The PDK used here is ASAP7 with modified .lib files: the timing, capacitance and power values were changed, while the .lef, .gds and wire RC files are unchanged. All results below are for the modified .lib, and differ from what the original PDK gives.

`src/rtl/iencoder_loader.sv`:
```
// iencoder_loader: accepts decoded instruction field tuples, re-encodes each
// into a 32-bit instruction word, and streams the words into instruction
// memory through a one-deep output register with a valid/ready write port.
module iencoder_loader #(
  parameter int ADDR_W = 10
) (
  input  logic              clk,
  input  logic              rst_n,
  input  logic              start,
  input  logic [ADDR_W-1:0] base_addr,
  input  logic [ADDR_W-1:0] count,
  input  logic              in_valid,
  output logic              in_ready,
  input  logic [3:0]        cond,
  input  logic [6:0]        opcode,
  input  logic              en_status,
  input  logic [3:0]        rn,
  input  logic [3:0]        rd,
  input  logic [3:0]        rs,
  input  logic [3:0]        rm,
  input  logic [1:0]        shift_op,
  input  logic [4:0]        imm5,
  input  logic [11:0]       imm12,
  input  logic [23:0]       imm24,
  input  logic              P,
  input  logic              U,
  input  logic              W,
  output logic              mem_wr,
  input  logic              mem_ready,
  output logic [ADDR_W-1:0] mem_addr,
  output logic [31:0]       mem_wdata,
  output logic              busy,
  output logic              done,
  output logic              err_illegal,
  output logic [ADDR_W-1:0] wr_count
);

  typedef enum logic [1:0] {IDLE, RUN, DRAIN, DONE} state_t;

  state_t            state_q, state_d;
  logic [ADDR_W-1:0] addr_q;
  logic [ADDR_W-1:0] count_q;
  logic [ADDR_W-1:0] acc_q, acc_d;
  logic [ADDR_W-1:0] wr_count_q;
  logic              wr_q;
  logic [31:0]       wdata_q;
  logic              err_q;

  logic              enc_legal;
  logic [31:0]       enc_word;
  logic [3:0]        alu;
  logic              s_bit;
  logic              ls_i;
  logic              ls_l;
  logic [3:0]        ls_rn;
  logic              accept;
  logic              wr_done;
  logic              start_ok;

  // The opcode's low three bits always supply P/U/W, so the ports are
  // carried for interface compatibility only.
  logic unused_puw;
  assign unused_puw = ^{P, U, W};

  assign accept   = in_valid && in_ready;
  assign wr_done  = wr_q && mem_ready;
  assign start_ok = start && ((state_q == IDLE) || (state_q == DONE));

  // Combinational encoder: maps the field tuple to a word and flags illegal opcodes.
  always_comb begin
    enc_legal = 1'b0;
    enc_word  = 32'h0;
    alu       = 4'h0;
    s_bit     = 1'b0;
    ls_i      = 1'b0;
    ls_l      = 1'b0;
    ls_rn     = rn;
    if (opcode == 7'b0000000) begin
      enc_legal = 1'b1;
      enc_word  = {cond, 28'h3200000};
    end else if (opcode == 7'b0000001) begin
      enc_legal = 1'b1;
      enc_word  = {cond, 28'h1000000};
    end else if (!opcode[6] && opcode[3]) begin
      case (opcode[2:0])
        3'b000:  alu = 4'b0100;
        3'b001:  alu = 4'b0010;
        3'b010:  alu = 4'b1010;
        3'b011:  alu = 4'b0000;
        3'b100:  alu = 4'b1100;
        3'b101:  alu = 4'b0001;
        3'b110:  alu = 4'b1101;
        default: alu = 4'b1111;
      endcase
      // CMP only exists to set flags, so S is forced for it.
      s_bit = en_status | (opcode[2:0] == 3'b010);
      case (opcode[5:4])
        2'b00: begin
          enc_legal = 1'b1;
          enc_word  = {cond, 2'b00, 1'b1, alu, s_bit, rn, rd, imm12};
        end
        2'b01: begin
          enc_legal = 1'b1;
          enc_word  = {cond, 2'b00, 1'b0, alu, s_bit, rn, rd, imm5, shift_op, 1'b0, rm};
        end
        2'b11: begin
          enc_legal = 1'b1;
          enc_word  = {cond, 2'b00, 1'b0, alu, s_bit, rn, rd, rs, 1'b0, shift_op, 1'b1, rm};
        end
        default: enc_legal = 1'b0;
      endcase
    end else if (opcode == 7'b1000000) begin
      enc_legal = 1'b1;
      enc_word  = {cond, 4'b1010, imm24};
    end else if (opcode[6]) begin
      case (opcode[5:3])
        3'b001: begin
          enc_legal = 1'b1;
          ls_l      = 1'b1;
          ls_rn     = 4'hF;
        end
        3'b100: begin
          enc_legal = 1'b1;
          ls_l      = 1'b1;
        end
        3'b101: begin
          enc_legal = 1'b1;
          ls_i      = 1'b1;
          ls_l      = 1'b1;
        end
        3'b110: begin
          enc_legal = 1'b1;
        end
        3'b111: begin
          enc_legal = 1'b1;
          ls_i      = 1'b1;
        end
        default: enc_legal = 1'b0;
      endcase
      enc_word = {cond, 2'b01, ls_i, opcode[2], opcode[1], 1'b0, opcode[0], ls_l,
                  ls_rn, rd, (ls_i ? {imm5, shift_op, 1'b0, rm} : imm12)};
    end
  end

  // Session sequencing: next state and accepted-tuple count.
  always_comb begin
    state_d = state_q;
    acc_d   = accept ? acc_q + 1'b1 : acc_q;
    case (state_q)
      IDLE:    if (start) state_d = RUN;
      RUN:     if (acc_d == count_q) state_d = DRAIN;
      DRAIN:   if (!wr_q) state_d = DONE;
      DONE:    state_d = start ? RUN : IDLE;
      default: state_d = IDLE;
    endcase
  end

  // State register.
  always_ff @(posedge clk) begin
    if (!rst_n) begin
      state_q <= IDLE;
    end else begin
      state_q <= state_d;
    end
  end

  // Session bookkeeping, output register and write-address tracking.
  always_ff @(posedge clk) begin
    if (!rst_n) begin
      addr_q     <= '0;
      count_q    <= '0;
      acc_q      <= '0;
      wr_count_q <= '0;
      wr_q       <= 1'b0;
      wdata_q    <= 32'h0;
      err_q      <= 1'b0;
    end else begin
      if (start_ok) begin
        addr_q     <= base_addr;
        count_q    <= count;
        acc_q      <= '0;
        wr_count_q <= '0;
        err_q      <= 1'b0;
      end else begin
        acc_q <= acc_d;
        if (accept && !enc_legal) err_q <= 1'b1;
        if (wr_done) begin
          addr_q     <= addr_q + 1'b1;
          wr_count_q <= wr_count_q + 1'b1;
        end
      end
      if (accept && enc_legal) begin
        wr_q    <= 1'b1;
        wdata_q <= enc_word;
      end else if (wr_done) begin
        wr_q <= 1'b0;
      end
    end
  end

  assign in_ready    = (state_q == RUN) && (acc_q < count_q) && (!wr_q || mem_ready);
  assign mem_wr      = wr_q;
  assign mem_addr    = addr_q;
  assign mem_wdata   = wdata_q;
  assign busy        = (state_q == RUN) || (state_q == DRAIN);
  assign done        = (state_q == DONE);
  assign err_illegal = err_q;
  assign wr_count    = wr_count_q;

endmodule

```
`config.mk`:
```
export PLATFORM = asap7
export DESIGN_NAME = iencoder_loader
export DESIGN_NICKNAME = d
export VERILOG_FILES = /design/src/rtl/iencoder_loader.sv
export SDC_FILE = /design/constraint.sdc
export NUM_CORES = 1
export LEC_CHECK = 0
export BUFFER_PORTS_ARGS = -buffer_cell BUFx2_ASAP7_75t_R
export CAP_MARGIN = 10
export CORE_UTILIZATION = 25
export CORNER = WC
export DETAILED_ROUTE_END_ITERATION = 12
export GPL_TIMING_DRIVEN = 0
export SYNTH_ARGS = -nofsm -noshare
export SYNTH_HDL_FRONTEND = slang
export SYNTH_SLANG_ARGS = --single-unit
export WC_NLDM_LIB_FILES = /design/modified/asap7sc7p5t_AO_RVT_SS_nldm_211120.lib /design/modified/asap7sc7p5t_INVBUF_RVT_SS_nldm_220122.lib /design/modified/asap7sc7p5t_OA_RVT_SS_nldm_211120.lib /design/modified/asap7sc7p5t_SIMPLE_RVT_SS_nldm_211120.lib /design/modified/asap7sc7p5t_SEQ_RVT_SS_nldm_220123.lib
```
`constraint.sdc`:
```
# times in ps, capacitances in fF
create_clock -name clk -period 790 [get_ports clk]
set_input_delay 39.5 -clock clk [delete_from_list [all_inputs] [get_ports clk]]
set_output_delay 39.5 -clock clk [all_outputs]
set_load 3 [all_outputs]
```
`asap7_excerpts/config.mk`:
```
# From asap7/config.mk (excerpt)
# A value set with ?= is a default, which the design's own settings replace.
export DONT_USE_CELLS          = *x1p*_ASAP7* *xp*_ASAP7*
export DONT_USE_CELLS          += SDF* ICG*
export PLACE_DENSITY ?= 0.60
export MIN_ROUTING_LAYER       ?= M2
export MIN_CLK_ROUTING_LAYER   ?= M4
export MAX_ROUTING_LAYER       ?= M7
```
`asap7_excerpts/tech.lef`:
```
# From asap7/lef/asap7_tech_1x_201209.lef (excerpt)
LAYER M2
  TYPE ROUTING ;
  DIRECTION HORIZONTAL ;
  WIDTH 0.018 ;
  PITCH 0.045 0.036 ;
END M2
LAYER M3
  TYPE ROUTING ;
  DIRECTION VERTICAL ;
  PITCH 0.036 ;
  WIDTH 0.018 ;
END M3
LAYER M4
  TYPE ROUTING ;
  DIRECTION HORIZONTAL ;
  PITCH 0.048 ;
  WIDTH 0.024 ;
END M4
LAYER M5
  TYPE ROUTING ;
  DIRECTION VERTICAL ;
  PITCH 0.048 ;
  WIDTH 0.024 ;
END M5
LAYER M6
  TYPE ROUTING ;
  DIRECTION HORIZONTAL ;
  PITCH 0.064 ;
  WIDTH 0.032 ;
END M6
LAYER M7
  TYPE ROUTING ;
  DIRECTION VERTICAL ;
  PITCH 0.064 ;
  WIDTH 0.032 ;
  TYPE ROUTING ;
  DIRECTION VERTICAL ;
END M7
# From asap7/lef/asap7sc7p5t_28_R_1x_220121a.lef (excerpt)
SITE asap7sc7p5t
  CLASS CORE ;
  SIZE 0.054 BY 0.270 ;
END asap7sc7p5t
```
`asap7_excerpts/setRC.tcl`:
```
# From asap7/setRC.tcl (excerpt)
# kohm/um and fF/um, for estimates until the routed wires are extracted.
set_layer_rc -layer M2 -resistance 4.62311E-02 -capacitance 1.84542E-01
set_layer_rc -layer M3 -resistance 3.63251E-02 -capacitance 1.53955E-01
set_layer_rc -layer M4 -resistance 2.03083E-02 -capacitance 1.89434E-01
set_layer_rc -layer M5 -resistance 1.93005E-02 -capacitance 1.71593E-01
set_layer_rc -layer M6 -resistance 1.18619E-02 -capacitance 1.76146E-01
set_layer_rc -layer M7 -resistance 1.25311E-02 -capacitance 1.47030E-01
set_wire_rc -signal -resistance 3.23151E-02 -capacitance 1.73323E-01
set_wire_rc -clock -resistance 5.13971E-02 -capacitance 1.44549E-01
```
`asap7_excerpts/modified/cells.lib`:
```
/* modified .lib: these are not the original PDK's values */
/* Excerpt of the modified library that the flow read. Cells: for some kinds of gate, the type with
   the most total area after synthesis of the first run. Some cells of the worst setup path after
   layout of the first run are included. Delay tables are given for some arcs of that path, cut to
   the rows and columns near its slews and loads. Where several tables fit an arc's edges, the
   slowest sets its delay; tables that set no delay on this path are left out. The other tables are
   samples, cut to their first index points. Units and nominal conditions, the same in each file,
   are given once. Everything else is left out. */
/* /design/modified/asap7sc7p5t_AO_RVT_SS_nldm_211120.lib (modified) */
library (asap7sc7p5t_AO_RVT_SS_nldm_211120) {
  delay_model : table_lookup;
  capacitive_load_unit (1,ff);
  leakage_power_unit : "1pW";
  time_unit : "1ps";
  voltage_unit : "1V";
  nom_voltage : 0.63;
  lu_table_template (delay_template_7x7_x1) {
    variable_1 : input_net_transition;
    variable_2 : total_output_net_capacitance;
  }
  power_lut_template (power_template_7x7_x1) {
    variable_1 : input_transition_time;
    variable_2 : total_output_net_capacitance;
  }
  cell (AO21x1_ASAP7_75t_R) {
    area : 0.08748;
    leakage_power () {
      value : 1483.88;
    }
    pin (Y) {
      direction : output;
      function : "(A1 * A2) + (B)";
      internal_power () {
        related_pin : "B";
        when : "(!A1 * !A2)";
        rise_power (power_template_7x7_x1) {
          index_1 ("5, 10");
          index_2 ("0.72, 1.44");
          values ( \
            "0.0891728, 0.0920981", \
            "0.0865898, 0.0896282" \
          );
        }
      }
    }
    pin (A1) {
      direction : input;
      capacitance : 0.653423;
    }
    pin (A2) {
      direction : input;
      capacitance : 0.67088;
    }
    pin (B) {
      direction : input;
      capacitance : 0.672009;
    }
  }
  cell (AOI211x1_ASAP7_75t_R) {
    area : 0.17496;
    pin (Y) {
      direction : output;
      function : "(!A1 * !B * !C) + (!A2 * !B * !C)";
      timing () {
        related_pin : "B";
        timing_sense : negative_unate;
        timing_type : combinational;
        when : "(!A1 * A2 * !C)";
        cell_rise (delay_template_7x7_x1) {
          index_1 ("10, 20");
          index_2 ("0.72, 1.44, 2.88");
          values ( \
            "12.9217, 17.2907, 25.9312", \
            "14.3565, 18.7651, 27.4476" \
          );
        }
      }
    }
    pin (A1) {
      direction : input;
      capacitance : 0.966128;
    }
    pin (A2) {
      direction : input;
      capacitance : 1.07043;
    }
    pin (B) {
      direction : input;
      capacitance : 1.04155;
    }
    pin (C) {
      direction : input;
      capacitance : 1.1486;
    }
  }
}
/* /design/modified/asap7sc7p5t_INVBUF_RVT_SS_nldm_220122.lib (modified) */
library (asap7sc7p5t_INVBUF_RVT_SS_nldm_211120) {
  lu_table_template (delay_template_7x7_x1) {
    variable_1 : input_net_transition;
    variable_2 : total_output_net_capacitance;
  }
  cell (BUFx2_ASAP7_75t_R) {
    area : 0.0729;
    leakage_power () {
      value : 2055.63;
    }
    pin (Y) {
      direction : output;
      function : "A";
    }
    pin (A) {
      direction : input;
      capacitance : 0.481175;
    }
  }
  cell (BUFx6f_ASAP7_75t_R) {
    area : 0.1458;
    pin (Y) {
      direction : output;
      function : "A";
      timing () {
        related_pin : "A";
        timing_sense : positive_unate;
        timing_type : combinational;
        cell_rise (delay_template_7x7_x1) {
          index_1 ("20, 40");
          index_2 ("2.88, 5.76, 11.52, 23.04");
          values ( \
            "21.9159, 25.0711, 30.6685, 41.3391", \
            "27.4506, 30.5857, 36.2638, 46.9269" \
          );
        }
      }
    }
    pin (A) {
      direction : input;
      capacitance : 1.06328;
    }
  }
  cell (INVx1_ASAP7_75t_R) {
    area : 0.04374;
    leakage_power () {
      value : 671.8;
    }
    pin (Y) {
      direction : output;
      function : "!A";
      timing () {
        related_pin : "A";
        timing_sense : negative_unate;
        timing_type : combinational;
        cell_rise (delay_template_7x7_x1) {
          index_1 ("5, 10, 20");
          index_2 ("0.72, 1.44, 2.88");
          values ( \
            "7.55138, 11.1137, 18.1478", \
            "8.89618, 12.4831, 19.5252", \
            "11.5596, 15.2219, 22.2799" \
          );
        }
      }
    }
    pin (A) {
      direction : input;
      capacitance : 0.659793;
    }
  }
}
/* /design/modified/asap7sc7p5t_OA_RVT_SS_nldm_211120.lib (modified) */
library (asap7sc7p5t_OA_RVT_SS_nldm_211120) {
  lu_table_template (delay_template_7x7_x1) {
    variable_1 : input_net_transition;
    variable_2 : total_output_net_capacitance;
  }
  power_lut_template (power_template_7x7_x1) {
    variable_1 : input_transition_time;
    variable_2 : total_output_net_capacitance;
  }
  cell (OA211x2_ASAP7_75t_R) {
    area : 0.11664;
    leakage_power () {
      value : 3614;
    }
    pin (Y) {
      direction : output;
      function : "(A1 * B * C) + (A2 * B * C)";
      timing () {
        related_pin : "B";
        timing_sense : positive_unate;
        timing_type : combinational;
        when : "(A1 * A2 * C)";
        cell_fall (delay_template_7x7_x1) {
          index_1 ("10, 20, 40");
          index_2 ("1.44, 2.88");
          values ( \
            "43.4951, 48.4754", \
            "46.0572, 51.0354", \
            "51.6767, 56.6515" \
          );
        }
      }
      internal_power () {
        related_pin : "C";
        when : "(!A1 * A2 * B)";
        rise_power (power_template_7x7_x1) {
          index_1 ("5, 10, 20");
          index_2 ("1.44, 2.88, 5.76");
          values ( \
            "0.183139, 0.187938, 0.194762", \
            "0.182278, 0.187091, 0.193979", \
            "0.180762, 0.185957, 0.192748" \
          );
        }
      }
    }
    pin (A1) {
      direction : input;
      capacitance : 0.579223;
    }
    pin (A2) {
      direction : input;
      capacitance : 0.616196;
    }
    pin (B) {
      direction : input;
      capacitance : 0.467126;
    }
    pin (C) {
      direction : input;
      capacitance : 0.4802;
    }
  }
}
/* /design/modified/asap7sc7p5t_SIMPLE_RVT_SS_nldm_211120.lib (modified) */
library (asap7sc7p5t_SIMPLE_RVT_SS_nldm_211120) {
  lu_table_template (delay_template_7x7_x1) {
    variable_1 : input_net_transition;
    variable_2 : total_output_net_capacitance;
  }
  cell (AND2x2_ASAP7_75t_R) {
    area : 0.08748;
    pin (Y) {
      direction : output;
      function : "(A * B)";
      timing () {
        related_pin : "B";
        timing_sense : positive_unate;
        timing_type : combinational;
        cell_rise (delay_template_7x7_x1) {
          index_1 ("10, 20, 40");
          index_2 ("1.44, 2.88");
          values ( \
            "22.8245, 27.1997", \
            "25.304, 29.6673", \
            "30.149, 34.4944" \
          );
        }
      }
    }
    pin (A) {
      direction : input;
      capacitance : 0.393796;
    }
    pin (B) {
      direction : input;
      capacitance : 0.431541;
    }
  }
  cell (AND3x1_ASAP7_75t_R) {
    area : 0.08748;
    leakage_power () {
      value : 2548.18;
    }
    pin (Y) {
      direction : output;
      function : "(A * B * C)";
    }
    pin (A) {
      direction : input;
      capacitance : 0.482828;
    }
    pin (B) {
      direction : input;
      capacitance : 0.449797;
    }
    pin (C) {
      direction : input;
      capacitance : 0.449102;
    }
  }
  cell (MAJx2_ASAP7_75t_R) {
    area : 0.13122;
    leakage_power () {
      value : 2798.28;
    }
    pin (Y) {
      direction : output;
      function : "(A * B) + (A * C) + (B * C)";
      timing () {
        related_pin : "A";
        timing_sense : positive_unate;
        timing_type : combinational;
        cell_rise (delay_template_7x7_x1) {
          index_1 ("5, 10");
          index_2 ("1.44, 2.88");
          values ( \
            "16.4892, 19.5517", \
            "17.2824, 20.3364" \
          );
        }
      }
    }
    pin (A) {
      direction : input;
      capacitance : 0.661497;
    }
    pin (B) {
      direction : input;
      capacitance : 1.24501;
    }
    pin (C) {
      direction : input;
      capacitance : 1.05032;
    }
  }
  cell (NAND2x1_ASAP7_75t_R) {
    area : 0.08748;
    leakage_power () {
      value : 836.318;
    }
    pin (Y) {
      direction : output;
      function : "(!A) + (!B)";
      timing () {
        related_pin : "A";
        timing_sense : negative_unate;
        timing_type : combinational;
        cell_rise (delay_template_7x7_x1) {
          index_1 ("5, 10, 20");
          index_2 ("0.72, 1.44, 2.88");
          values ( \
            "8.30291, 10.9357, 16.0902", \
            "9.21492, 11.8703, 17.0462", \
            "11.1772, 13.8164, 18.9925" \
          );
        }
      }
    }
    pin (A) {
      direction : input;
      capacitance : 0.767666;
    }
    pin (B) {
      direction : input;
      capacitance : 0.767289;
    }
  }
  cell (NOR2x1_ASAP7_75t_R) {
    area : 0.08748;
    leakage_power () {
      value : 1609.51;
    }
    pin (Y) {
      direction : output;
      function : "(!A * !B)";
      timing () {
        related_pin : "A";
        timing_sense : negative_unate;
        timing_type : combinational;
        cell_rise (delay_template_7x7_x1) {
          index_1 ("5, 10");
          index_2 ("0.72, 1.44");
          values ( \
            "9.4824, 12.6445", \
            "10.5922, 13.7778" \
          );
        }
      }
    }
    pin (A) {
      direction : input;
      capacitance : 0.874391;
    }
    pin (B) {
      direction : input;
      capacitance : 0.888758;
    }
  }
  cell (OR2x2_ASAP7_75t_R) {
    area : 0.08748;
    leakage_power () {
      value : 1931.11;
    }
    pin (Y) {
      direction : output;
      function : "(A) + (B)";
      timing () {
        related_pin : "A";
        timing_sense : positive_unate;
        timing_type : combinational;
        cell_rise (delay_template_7x7_x1) {
          index_1 ("5, 10");
          index_2 ("1.44, 2.88, 5.76");
          values ( \
            "18.2882, 22.0082, 28.7411", \
            "19.6084, 23.3249, 30.079" \
          );
        }
      }
    }
    pin (A) {
      direction : input;
      capacitance : 0.605484;
    }
    pin (B) {
      direction : input;
      capacitance : 0.623131;
    }
  }
  cell (XNOR2x2_ASAP7_75t_R) {
    area : 0.16038;
    leakage_power () {
      value : 3214.36;
    }
    pin (Y) {
      direction : output;
      function : "(A * B) + (!A * !B)";
      timing () {
        related_pin : "A";
        timing_sense : negative_unate;
        timing_type : combinational;
        when : "!B";
        cell_fall (delay_template_7x7_x1) {
          index_1 ("40, 80");
          index_2 ("1.44, 2.88");
          values ( \
            "51.5628, 56.1752", \
            "58.8764, 63.5184" \
          );
        }
      }
    }
    pin (A) {
      direction : input;
      capacitance : 1.05556;
    }
    pin (B) {
      direction : input;
      capacitance : 1.00479;
    }
  }
}
/* /design/modified/asap7sc7p5t_SEQ_RVT_SS_nldm_220123.lib (modified) */
library (asap7sc7p5t_SEQ_RVT_SS_nldm_220123) {
  lu_table_template (delay_template_7x7) {
    variable_1 : input_net_transition;
    variable_2 : total_output_net_capacitance;
  }
  power_lut_template (passive_power_template_7x1) {
    variable_1 : input_transition_time;
  }
  cell (DFFHQNx1_ASAP7_75t_R) {
    area : 0.2916;
    leakage_power () {
      value : 2707.49;
    }
    pin (QN) {
      direction : output;
      function : "IQN";
      timing () {
        related_pin : "CLK";
        timing_sense : non_unate;
        timing_type : rising_edge;
        cell_rise (delay_template_7x7) {
          index_1 ("20, 40, 80");
          index_2 ("1.44, 2.88, 5.76");
          values ( \
            "54.1278, 62.3866, 76.3231", \
            "58.6146, 66.8732, 80.8071", \
            "65.4521, 73.7128, 87.648" \
          );
        }
      }
    }
    pin (CLK) {
      direction : input;
      capacitance : 0.500235;
      internal_power () {
        when : "(!D * !QN)";
        fall_power (passive_power_template_7x1) {
          index_1 ("5, 10, 20");
          values ( \
            "0.532536, 0.530055, 0.52522" \
          );
        }
      }
    }
    pin (D) {
      direction : input;
      capacitance : 0.587693;
    }
    ff (IQN,IQNN) {
      clocked_on : "CLK";
      next_state : "!D";
    }
  }
}
```
# results with the modified .lib
**Word level (Yosys, flattened, before mapping)**

Index checks and enable logic that the tools add are counted.

- Add/subtract/negate cells: 3
- Order comparisons: 1
- Eq/ne operators: 22
- Mux-type cells: 33
- Bitwise operators: 2
- Reduce and logical (&&, ||, !) cells: 26

Operators with widths:

| cell | number |
|---|---|
| 2-to-1 mux 32 bit | 5 |
| case mux 32 bit (3 select lines) | 1 |
| adder 10 x 1 -> 10 bit, second input constant | 3 |
| 2-to-1 mux 10 bit | 3 |
| case mux 4 bit (7 select lines) | 1 |
| equality test 3 bit, second input constant | 7 |
| 2-to-1 mux 1 bit | 17 |
| 2-to-1 mux 12 bit | 1 |
| equality test 10 bit | 1 |
| less-than comparator 10 bit | 1 |
| logical AND 1 bit | 8 |
| case mux 2 bit (4 select lines) | 1 |
| equality test 7 x 1 -> 1 bit, second input constant | 1 |
| equality test 7 bit, second input constant | 1 |
| zero test 7 bit | 1 |
| equality test 2 bit, second input constant | 3 |
| equality test 3 x 1 -> 1 bit, second input constant | 2 |
| equality test 3 x 2 -> 1 bit, second input constant | 2 |
| 2-to-1 mux 2 bit | 3 |
| != test 2 bit, second input constant | 3 |
| OR reduction 3 bit | 2 |
| OR reduction 5 bit | 1 |
| equality test 2 x 1 -> 1 bit, second input constant | 2 |
| zero test 2 bit | 2 |
| other kinds (9) | 15 |

- Flip-flop bits (word level): 76
- Input bits: 99
- Output and inout bits: 57
- Logic and storage cells: 95

**Longest topological paths before layout**

Gate-level depths: netlist of the first run.

- Depth in word-level cells: 14
- Gate-level depth with buffers: 11
- Gate-level depth less buffers: 8

**Least setup slack after synthesis of the first run**

No wires, ideal clock.

- Path type: register to register
- From: reg acc_q[9]
- To: reg state_q[1]
- Setup time: 18.5 ps
- Data arrival time: 366.5 ps
- Required time: 771.5 ps
- Slack: 405.0 ps
- Stages on the path, launching flop included: 10
- Buffers on the path: 1
- Clock period less this slack: 385.0 ps
- Cells stage by stage: DFFHQNx1 -> XNOR2x2 -> AND2x2 -> OA211x2 -> AOI211x1 -> AND3x1 -> BUFx2 -> OA22x2 -> AND5x1 -> AO33x2

- Word-level cells in the longest chain between the ends: 8
- Elaborated cells between the ends (all ways): 9
- Those cells by class: 1 x add/sub; 1 x order compare; 2 x eq/ne; 1 x mux; 4 x reduce/logical

RTL lines:

| element | line | text |
|---|---|---|
| from (decl) | 43 | `logic [ADDR_W-1:0] acc_q, acc_d;` |
| from (signal assigned) | 172 | `acc_q <= '0;` |
| from (signal assigned) | 181 | `acc_q <= '0;` |
| from (signal assigned) | 185 | `acc_q <= acc_d;` |
| less-than comparator 10 bit | 201 | `assign in_ready = (state_q == RUN) && (acc_q < count_q) && (!wr_q \|\| mem_ready);` |
| logical AND 1 bit (2 in series) | 201 |  |
| logical AND 1 bit | 65 | `assign accept = in_valid && in_ready;` |
| 2-to-1 mux 10 bit (*) | 148 | `acc_d = accept ? acc_q + 1'b1 : acc_q;` |
| equality test 10 bit (*) | 151 | `RUN: if (acc_d == count_q) state_d = DRAIN;` |
| != test 2 bit (no source line) (*) | n/a |  |
| AND reduction 3 bit (no source line) (*) | n/a |  |
| to (signal assigned) | 163 | `state_q <= state_d;` |
| to (decl) | 40 | `state_t state_q, state_d;` |

Every way passes the cells marked *; elsewhere a longest branch is shown, timed or not.
A chain may end at the register's enable or synchronous reset.

**Worst setup path in the final report of the first run**

- From: reg acc_q[9]
- To: out in_ready

- Word-level cells in the longest chain between the ends: 3

RTL lines:

| element | line | text |
|---|---|---|
| less-than comparator 10 bit | 201 |  |
| logical AND 1 bit (2 in series) | 201 |  |
| to (decl) | 13 | `output logic in_ready,` |

Every way passes these cells.

**Use of the excerpt's cells after synthesis of the first run**

Instances and area:

| library cell | number | area (um^2) |
|---|---|---|
| DFFHQNx1 | 76 | 22.162 |
| AO21x1 | 66 | 5.774 |
| OA211x2 | 40 | 4.666 |
| INVx1 | 84 | 3.674 |
| AND3x1 | 34 | 2.974 |
| XNOR2x2 | 18 | 2.887 |
| AND2x2 | 30 | 2.624 |
| BUFx2 | 29 | 2.114 |
| NAND2x1 | 24 | 2.100 |
| OR2x2 | 14 | 1.225 |
| NOR2x1 | 8 | 0.700 |
| AOI211x1 | 2 | 0.350 |
| BUFx6f | 2 | 0.292 |
| MAJx2 | 1 | 0.131 |
| types not in the excerpt (24) | 106 | 13.501 |
| total | 534 | 65.173 |

**Cell delays on the worst setup path of the routed design of the first run**

With extracted wires. A load is pins plus wire; the timer also models wire resistance, so a delay can differ from the table's value at that load.

- Path type: register to output
- Clock arrival at the launching flip-flop: 79.3 ps

Arc by arc:

| library cell | pins | transitions | input wire delay (ps) | input slew (ps) | output load (fF) | cell delay (ps) | output arrival (ps) |
|---|---|---|---|---|---|---|---|
| DFFHQNx1 | CLK -> QN | rise -> rise | 0.0 | 37.2 | 3.68 | 69.9 | 149.3 |
| XNOR2x2 | A -> Y | rise -> fall | 0.3 | 47.0 | 1.79 | 53.9 | 203.5 |
| AND2x2 | A -> Y | fall -> fall | 0.1 | 17.3 | 1.93 | 27.3 | 230.9 |
| OA211x2 | B -> Y | fall -> fall | 0.2 | 13.9 | 1.25 | 43.8 | 274.9 |
| AOI211x1 | B -> Y | fall -> rise | 0.1 | 18.4 | 1.97 | 21.6 | 296.7 |
| BUFx6f | A -> Y | rise -> rise | 0.2 | 35.1 | 8.29 | 31.3 | 328.2 |
| AND2x2 | B -> Y | rise -> rise | 1.2 | 23.1 | 2.61 | 29.5 | 358.8 |
| BUFx2 | A -> Y | rise -> rise | 0.3 | 20.6 | 3.16 | 30.4 | 389.5 |

- Data arrival time: 389.7 ps
- Required time: 750.5 ps
- Slack: 360.8 ps

# results with the modified .lib
==> summary.md, run 1 <==
| Metric | Value |
|---|---|
| Result of the run | finished, final reports clean |
| Critical path data arrival time | ~400 ps |
| Vert. Die Dim | 18.15 microns |
| Worst slack at placement | 374.9 ps |
| Worst VDD drop | 0.001171 V |
| Worst setup EP type | output port |
| Share of the cycle needed by the critical path after routing | 0.5434 |
| Clock latency reported for the late side of the worst-skew pair | 80 ps |
| DRC | 0 |
| Final worst-path setup slack | 360.8 ps |
| Setup repair after global routing missed its margin | no |
| Placer Congestion | roughly 0.55 |
| Number of global-route vias before repair | 5349 |
| Die X-Extent | 18.15 microns |
| H-tree levels | 3 |
| Number of filler cells placed in the layout | 1258 |
| Post-synthesis cell type count | 38 |
| Non-filler cells, final | approximately 850 |
| Sequential cell area fraction in the yosys report | 0.3400 |
| Synth warn | 1 |
| Area of the mapped netlist | 65.17 sq um |
| Type of the worst setup path | register to output port |
| Row count | 59 |
| Top routing layer in use | M5 |
| Max-cap violation count | 0 |
| Flip-flop and latch count after synthesis | 76 |
| Number of nets still failing antenna checks after routing | 0 |
| Length of routed M3 wiring | 808 microns |
| Initial Util | 0.2542 |
| Syn_nets | 633 |
| GRT Util Overall | 0.06498 |
| Number of cells upsized or downsized after cts | 0 |
| Instance count of the mapped netlist | 534 |
| Commonest non-fill, non-tap cell in the layout | BUFx2_ASAP7_75t_R |
| Final max-slew violation count | 0 |
| Deepest clock path buffer count | 2 |
| Post-Route Hold Slack | 13.24 ps |
| Count of nets after finishing | 822 |
| Highest-count cells in the layout ignoring fill and taps | BUFx2_ASAP7_75t_R, INVx1_ASAP7_75t_R, DFFHQNx1_ASAP7_75t_R |
| Final Hold Violating Endpoints | 0 |
| Worst slew margin relative to its limit | 0.7815 |
| Startpoint types | register |
| Number of optimization iterations in the first detailed-route pass | 4 |
| Number of buffers inserted during clock tree synthesis | 9 |
| Largest clock skew in the final design | between 5 and 6 ps |
| Num Clock Sinks | 76 |
| Core outline area | approximately 260 sq um |
| Slew at the pin with the worst max-slew slack | 69.93 ps |
| Path category of the worst min-delay check | primary input to register |
| Die footprint | 329.2 sq um |
| TritonCTS clock tree | done |
| Required time at the endpoint of the critical path | between 700 and 800 ps |
| Number of endpoints failing setup at the final stage | 0 |
| Worst Path Max Fanout | 10 |
| M2 layer wirelength in the final routing | 732 microns |
| DR iter-0 viols | 163 |
| Routed wl M4 | 202 microns |
| Inst Count DP | 801 |
| Via density per instance | 6.625 |
| Static power due to leakage | 1.201 uW |
| Power density of the placed cells | about 3400 nW/um^2 |
| Fraction of final layout cells with drive strength greater than 1 | 0.4986 |
| Wire length of the first global-routing pass | 2.689 mm |
| Via count | 5605 |
| Final sum of negative setup slack | 0 ps |
| Post-CTS setup buffers | 0 |
| Congestion Overflow GR | 0 |
| Number of hold buffers added after cts | 23 |
| Cell at the root of the clock tree | BUFx4_ASAP7_75t_R |
| Period minus WS final | ~430 ps |
| Fmax achieved | 2.330 GHz |
| Dpl hpwl | 1.424 mm |
| Total wirelength of the detailed-routed design | 1.796 mm |
| WL/cell | 2.123 microns |
| Number of top-level pins | 156 |
| Pin count of the biggest net entering global routing | 15 |
| Layout-stage area growth over the synthesis result | 28.14% |
| Number of inserted diodes | 0 |
| CTS clock-pin slew for the worst setup and hold paths | between 30 and 40 ps |
| Post-Syn Area per Cell | 0.1220 sq um |
| Number of port buffers | 149 |
[per-stage QoR]
step | utilization | power (uW) | area (sq um)
floorplan | - | 190.4 | 65.17
global placement | 0.3100 | 210.5 | 79.48
detailed placement | 0.3100 | 210.5 | 79.48
CTS | 0.3241 | 285.6 | 83.08
global route | 0.3258 | 292.6 | 83.51
finish | 0.3258 | 284.0 | 83.51
[state kept, by name, summed over array words and instances (netlist names)]
signal       cells
acc_q           10
count_q         10
err_illegal      1
mem_addr        10
mem_wdata       32
mem_wr           1
state_q          2
wr_count        10
[routing by layer]
layer,global-route usage,vias up
M1,-,2253
M2,0.1410,2949
M3,0.1251,328
M4,0.03828,75
M5,0.01439,0
M6,0,0
M7,0,-
[area by class of cell]
type | count | area [sq um] | share of cell area
multi-input combinational | 341 | 36.76 | 0.4401
sequential | 76 | 22.16 | 0.2654
timing repair buffer | 178 | 12.98 | 0.1554
inverter | 84 | 3.674 | 0.04399
tap | 118 | 3.441 | 0.04120
buffer | 33 | 2.581 | 0.03090
clock buffer | 11 | 1.443 | 0.01728
clock inverter | 5 | 0.4811 | 0.005761
[worst max-delay path, cell delays in order, from the launching register on]
cell	delay (ps)
DFFHQNx1_ASAP7_75t_R	70
XNOR2x2_ASAP7_75t_R	54
AND2x2_ASAP7_75t_R	27
OA211x2_ASAP7_75t_R	44
AOI211x1_ASAP7_75t_R	22
BUFx6f_ASAP7_75t_R	31
AND2x2_ASAP7_75t_R	30
BUFx2_ASAP7_75t_R	30
[final timing paths]
| kind | startpoint | end | slack, ps | cells after the start |
|---|---|---|---|---|
| worst min register to register | acc_q[9]$_SDFF_PP0_ | acc_q[9]$_SDFF_PP0_ | 61 | 1 |
| worst max-delay path | acc_q[9]$_SDFF_PP0_ | in_ready | 361 | 7 |
| worst min-delay path | in_valid | mem_wr$_SDFFE_PN0P_ | 13 | 3 |
| worst max register to register | acc_q[7]$_SDFF_PP0_ | mem_wdata[7]$_SDFFE_PN0P_ | 373 | 10 |
[cells by family (layout without fill, tap and decap cells)]
family | count (synthesis) | after routing | share of synthesized area
AOI/OAI and AO/OA | 174 | 174 | 0.3018
adders and majority gates | 1 | 1 | 0.002013
and+or+nand+nor | 141 | 141 | 0.1984
buffers and inverters | 117 | 311 | 0.09597
xor gates and xnor gates | 25 | 25 | 0.06174
DFF | 76 | 76 | 0.3400
[power by group]
part / internal, uW / switching [uW]
Clock: 36.7 / 39.3
Sequential: 115 / 4.21
Combinational: 51.1 / 36.0
Total: 203 / 79.5
[synth_stat cells]
library cell,instances,share of area
BUFx2_ASAP7_75t_R,29,0.032
AO222x2_ASAP7_75t_R,10,0.027
AND5x1_ASAP7_75t_R,2,0.0036
NAND3x1_ASAP7_75t_R,2,0.0049
AND2x4_ASAP7_75t_R,2,0.0045
OR3x1_ASAP7_75t_R,13,0.017
AND3x1_ASAP7_75t_R,34,0.046
INVx1_ASAP7_75t_R,84,0.056
AO221x1_ASAP7_75t_R,8,0.018
OA21x2_ASAP7_75t_R,9,0.014
AO211x2_ASAP7_75t_R,1,0.0036
XOR2x2_ASAP7_75t_R,6,0.015
OAI21x1_ASAP7_75t_R,5,0.0089
AOI21x1_ASAP7_75t_R,6,0.011
MAJx2_ASAP7_75t_R,1,0.0020
XNOR2x2_ASAP7_75t_R,18,0.044
DFFHQNx1_ASAP7_75t_R,76,0.34
AO32x1_ASAP7_75t_R,14,0.025
AO22x1_ASAP7_75t_R,5,0.010
NOR2x1_ASAP7_75t_R,8,0.011
AOI22x1_ASAP7_75t_R,2,0.0045
AOI211x1_ASAP7_75t_R,2,0.0054
NOR3x1_ASAP7_75t_R,1,0.0025
NAND2x1_ASAP7_75t_R,24,0.032
OA22x2_ASAP7_75t_R,3,0.0067
OA31x2_ASAP7_75t_R,1,0.0034
BUFx3_ASAP7_75t_R,2,0.0027
AO33x2_ASAP7_75t_R,1,0.0022
OR4x1_ASAP7_75t_R,4,0.0063
XNOR2x1_ASAP7_75t_R,1,0.0027
OA211x2_ASAP7_75t_R,40,0.072
AO21x1_ASAP7_75t_R,66,0.089
OAI22x1_ASAP7_75t_R,1,0.0022
OR2x2_ASAP7_75t_R,14,0.019
AND4x1_ASAP7_75t_R,4,0.0063
AND2x2_ASAP7_75t_R,30,0.040
OR5x1_ASAP7_75t_R,3,0.0054
BUFx6f_ASAP7_75t_R,2,0.0045
(Power assumes the default switching activity.)
==> run 2, diff against run 1 <==
Settings changed: ABC_AREA from default to 1.
Clock period 790 ps to 340 ps, I/O delays scaled along.
# results with the modified .lib
==> summary.md, run 2 <==
| Metric | Value |
|---|---|
| Result of the run | finished, violations left |
| Failing checks | setup timing |
| Syn_nets | 741 (+17%) |
| Flip-flop and latch count after synthesis | 76 (unchanged) |
| Fraction of M4 tracks used by global routing | 0.03753 (-0.0007492) |
| Final max-slew violation count | 0 (unchanged) |
| Post-Syn Area per Cell | 0.1135 sq um (-7.0%) |
| Pin count of the biggest net entering global routing | 16 (+1) |
| Num Clock Sinks | 76 (unchanged) |
| Path category of the worst min-delay check | primary input to register |
| Deepest clock path buffer count | 2 (unchanged) |
| Row count | 62 (+5.1%) |
| Worst VDD drop | 0.002034 V (+74%) |
| Worst setup EP type | register |
| Area share of the largest cell type after synthesis | 0.3042 (-0.03580) |
| Placed inst area | 87.38 sq um (+9.9%) |
| Dominant cell by count in the synthesized netlist | NAND2x1_ASAP7_75t_R |
| Wire length of the first global-routing pass | 3.109 mm (+16%) |
| Via density per instance | 6.154 (-7.1%) |
| Number of buffers inserted during clock tree synthesis | 9 (unchanged) |
| Critical path data arrival time | 415 ps (+25 ps) |
| Number of global-route vias before repair | 6252 (+17%) |
| M2 GRT Util | 0.1428 (+0.001826) |
| Area of the mapped netlist | 72.84 sq um (+12%) |
| Max-cap violation count | 0 (unchanged) |
| Fraction of final layout cells with drive strength greater than 1 | 0.4617 (-0.03692) |
| Congestion Overflow GR | 0 (unchanged) |
| Largest clock skew in the final design | 5.972 ps (+0.2946 ps) |
| Setup repair after global routing missed its margin | yes |
| Worst slew margin relative to its limit | 0.6702 (-0.1113) |
| Dpl hpwl | 1.555 mm (+9.2%) |
| Post-Route Hold Slack | 4.156 ps (-9.082 ps) |
| Number of optimization iterations in the first detailed-route pass | 3 (-1) |
| Clock latency reported for the late side of the worst-skew pair | 81 ps (about the same) |
| Routing usage on M3 | 0.1319 (+0.006816) |
| Worst Path Max Fanout | 6 (-4) |
| Startpoint types | register |
| Cell at the root of the clock tree | BUFx4_ASAP7_75t_R |
| H-tree levels | 3 (unchanged) |
| Final Instance Area | 100.9 sq um (+21%) |
| TritonCTS clock tree | done |
| Busiest metal layer after global routing | M2 |
| DR iter-0 viols | 146 (-10%) |
| Synth warn | 1 (unchanged) |
| WL/cell | 1.919 microns (-9.6%) |
| Cell taking the most area after synthesis | DFFHQNx1_ASAP7_75t_R |
| CTS clock-pin slew for the worst setup and hold paths | 40 ps (+2 ps) |
| Vert. Die Dim | 19.07 microns (+5.1%) |
| Via count | 6468 (+15%) |
| Power density of the placed cells | 7649 nW/um^2 (+120%) |
| Static power due to leakage | 1.467 uW (+22%) |
| Number of endpoints failing setup at the final stage | 27 (+27) |
| GRT Util Overall | 0.06743 (+0.002456) |
| DRC | 0 (unchanged) |
| Post-synthesis cell type count | 32 (-16%) |
| Number of top-level pins | 156 (unchanged) |
| Sequential cell area fraction in the yosys report | 0.3042 (-0.03580) |
| Top post-synthesis cells by area | DFFHQNx1_ASAP7_75t_R, NAND2x1_ASAP7_75t_R, OA21x2_ASAP7_75t_R |
| Number of nets still failing antenna checks after routing | 0 (unchanged) |
| Share of the cycle needed by the critical path after routing | 1.025 |
| Period minus WS final | between 300 and 400 ps |
| Highest-count cells in the layout ignoring fill and taps | BUFx2_ASAP7_75t_R, NAND2x1_ASAP7_75t_R, INVx1_ASAP7_75t_R |
| Post-layout util | 0.3542 (+0.02844) |
| Critical path cell sequence | BUFx6f -> NAND2x2 -> NAND2x1 -> NAND2x2 -> NOR2x2 -> NAND3x2 -> NAND3x2 -> NOR3x2 -> BUFx6f -> BUFx4f -> NAND3x2 -> NAND3x1 -> NAND2x1 -> NAND2x1 -> NOR2x1 -> NAND2x1 -> NAND2x1 -> AND2x2 |
| Type of the worst setup path | register to register |
| Total area of multi-input combinational cells | 43.84 sq um (+19%) |
| Final worst-path setup slack | -8.565 ps (-369.3 ps) |
| Total wirelength of the detailed-routed design | 2.017 mm (+12%) |
| Die X-Extent | 19.07 microns (+5.1%) |
| Top cell types by occurrence after synthesis | NAND2x1_ASAP7_75t_R, INVx1_ASAP7_75t_R, DFFHQNx1_ASAP7_75t_R, OA21x2_ASAP7_75t_R, AND3x1_ASAP7_75t_R |
| Initial Util | 0.2558 (+0.001575) |
| Final Hold Violating Endpoints | 0 (unchanged) |
| Commonest non-fill, non-tap cell in the layout | BUFx2_ASAP7_75t_R |
| Required time at the endpoint of the critical path | 407 ps (-344 ps) |
| Count of nets after finishing | 1021 (+24%) |
| Instance count of the mapped netlist | 642 (+20%) |
| Slew at the pin with the worst max-slew slack | 105.5 ps (+35.61 ps) |
| Max stage delay cell, worst path | DFFHQNx1_ASAP7_75t_R |
| Die footprint | 363.6 sq um (+10%) |
| Reg area | 22.16 sq um (unchanged) |
| Asr flop ratio synth | 0 (unchanged) |
| Largest register FFs | 32 (unchanged) |
| Top FF cell, synth | DFFHQNx1_ASAP7_75t_R |
| Peak per-stage delay on the critical path | 70 ps (about the same) |
| Most frequent cell on the critical path | NAND2x1_ASAP7_75t_R |
| Number of port buffers | 148 (-0.67%) |
| Placer Congestion | 0.5444 (-1.9%) |
| Layout-stage area growth over the synthesis result | 38.47% |
| Number of filler cells placed in the layout | 1403 (+12%) |
| Number of inserted diodes | 0 (unchanged) |
| Core outline area | 284.7 sq um (+11%) |
| Fmax achieved | about 2.9 GHz |
[run 2: through the flow]
step	cells	setup TNS, ps	worst slack [ps]	total power (uW)
detailed placement	914	-996.6	-36.61	559.3
finish	1051	-128.5	-8.565	771.5
floorplan	642	0	0.6160	500.2
CTS	1033	-69.87	-4.880	765.3
global route	1051	-685.9	-26.00	795.8
global placement	914	-979.9	-36.70	559.0
[run 2: critical path, delay by kind of cell (launching register included)]
kind,cells,cell delay (ps)
buffers and inverters,3,86
AND/OR/NAND/NOR,15,174
flip-flops,1,70
[run 2: logic make-up (layout without fill, tap and decap cells)]
kind of cell | count (synthesis) | after routing | synth area share
AO/OA/AOI/OAI | 167 | 167 | 0.2506
adder cells (fa/ha/maj) | 2 | 2 | 0.003603
AND/OR/NAND/NOR | 249 | 249 | 0.3301
XOR/XNOR | 2 | 2 | 0.004404
flip-flops | 76 | 76 | 0.3042
buffers and inverters | 146 | 431 | 0.1071
[run 2: final timing paths]
kind | startpoint | endpoint | slack (ps) | cells after the start
min | rst_n | state_q[0]$_SDFFE_PN0P_ | 4 | 3
min reg2reg | wr_count[9]$_SDFFE_PP0P_ | wr_count[9]$_SDFFE_PP0P_ | 52 | 1
max reg2reg | acc_q[7]$_SDFF_PP0_ | state_q[1]$_SDFFE_PN0P_ | -9 | 18
max | acc_q[7]$_SDFF_PP0_ | state_q[1]$_SDFFE_PN0P_ | -9 | 18
[run 2: what timing repair did]
| item | CTS | global route |
|---|---|---|
| hold endpoints to repair | 35 | 8 |
| pin swaps | 20 | 23 |
| setup buffers | 30 | 10 |
| cloned | 2 | 0 |
| setup endpoints to repair | 56 | 41 |
| hold buffers | 71 | 8 |
| resized for setup | 36 | 8 |
[run 2: cell type report]
| cell class | count | share of cell area |
|---|---|---|
| Tap cell | 124 | 0.03585 |
| Buffer | 29 | 0.02905 |
| Inverter | 117 | 0.05305 |
| Sequential cell | 76 | 0.2197 |
| Multi-Input combinational cell | 420 | 0.4347 |
| Clock buffer | 9 | 0.009107 |
| Timing Repair Buffer | 269 | 0.2093 |
| Clock inverter | 7 | 0.009251 |
[run 2: routing by layer]
| metal | share of wire | routed length (microns) | vias to the layer above |
|---|---|---|---|
| M7 | 0 | 0 | - |
| M3 | 0.46 | 928 | 363 |
| M1 | - | - | 2689 |
| M2 | 0.39 | 790 | 3335 |
| M5 | 0.036 | 73 | 2 |
| M4 | 0.11 | 225 | 79 |
| M6 | 0 | 0 | 0 |
[run 2: report_power, final]
part	switching [uW]	internal (uW)	total (uW)	leakage [uW]
Sequential	10.5	281	291	0.169
Combinational	144	173	319	1.27
Clock	97.7	63.7	161	0.0281
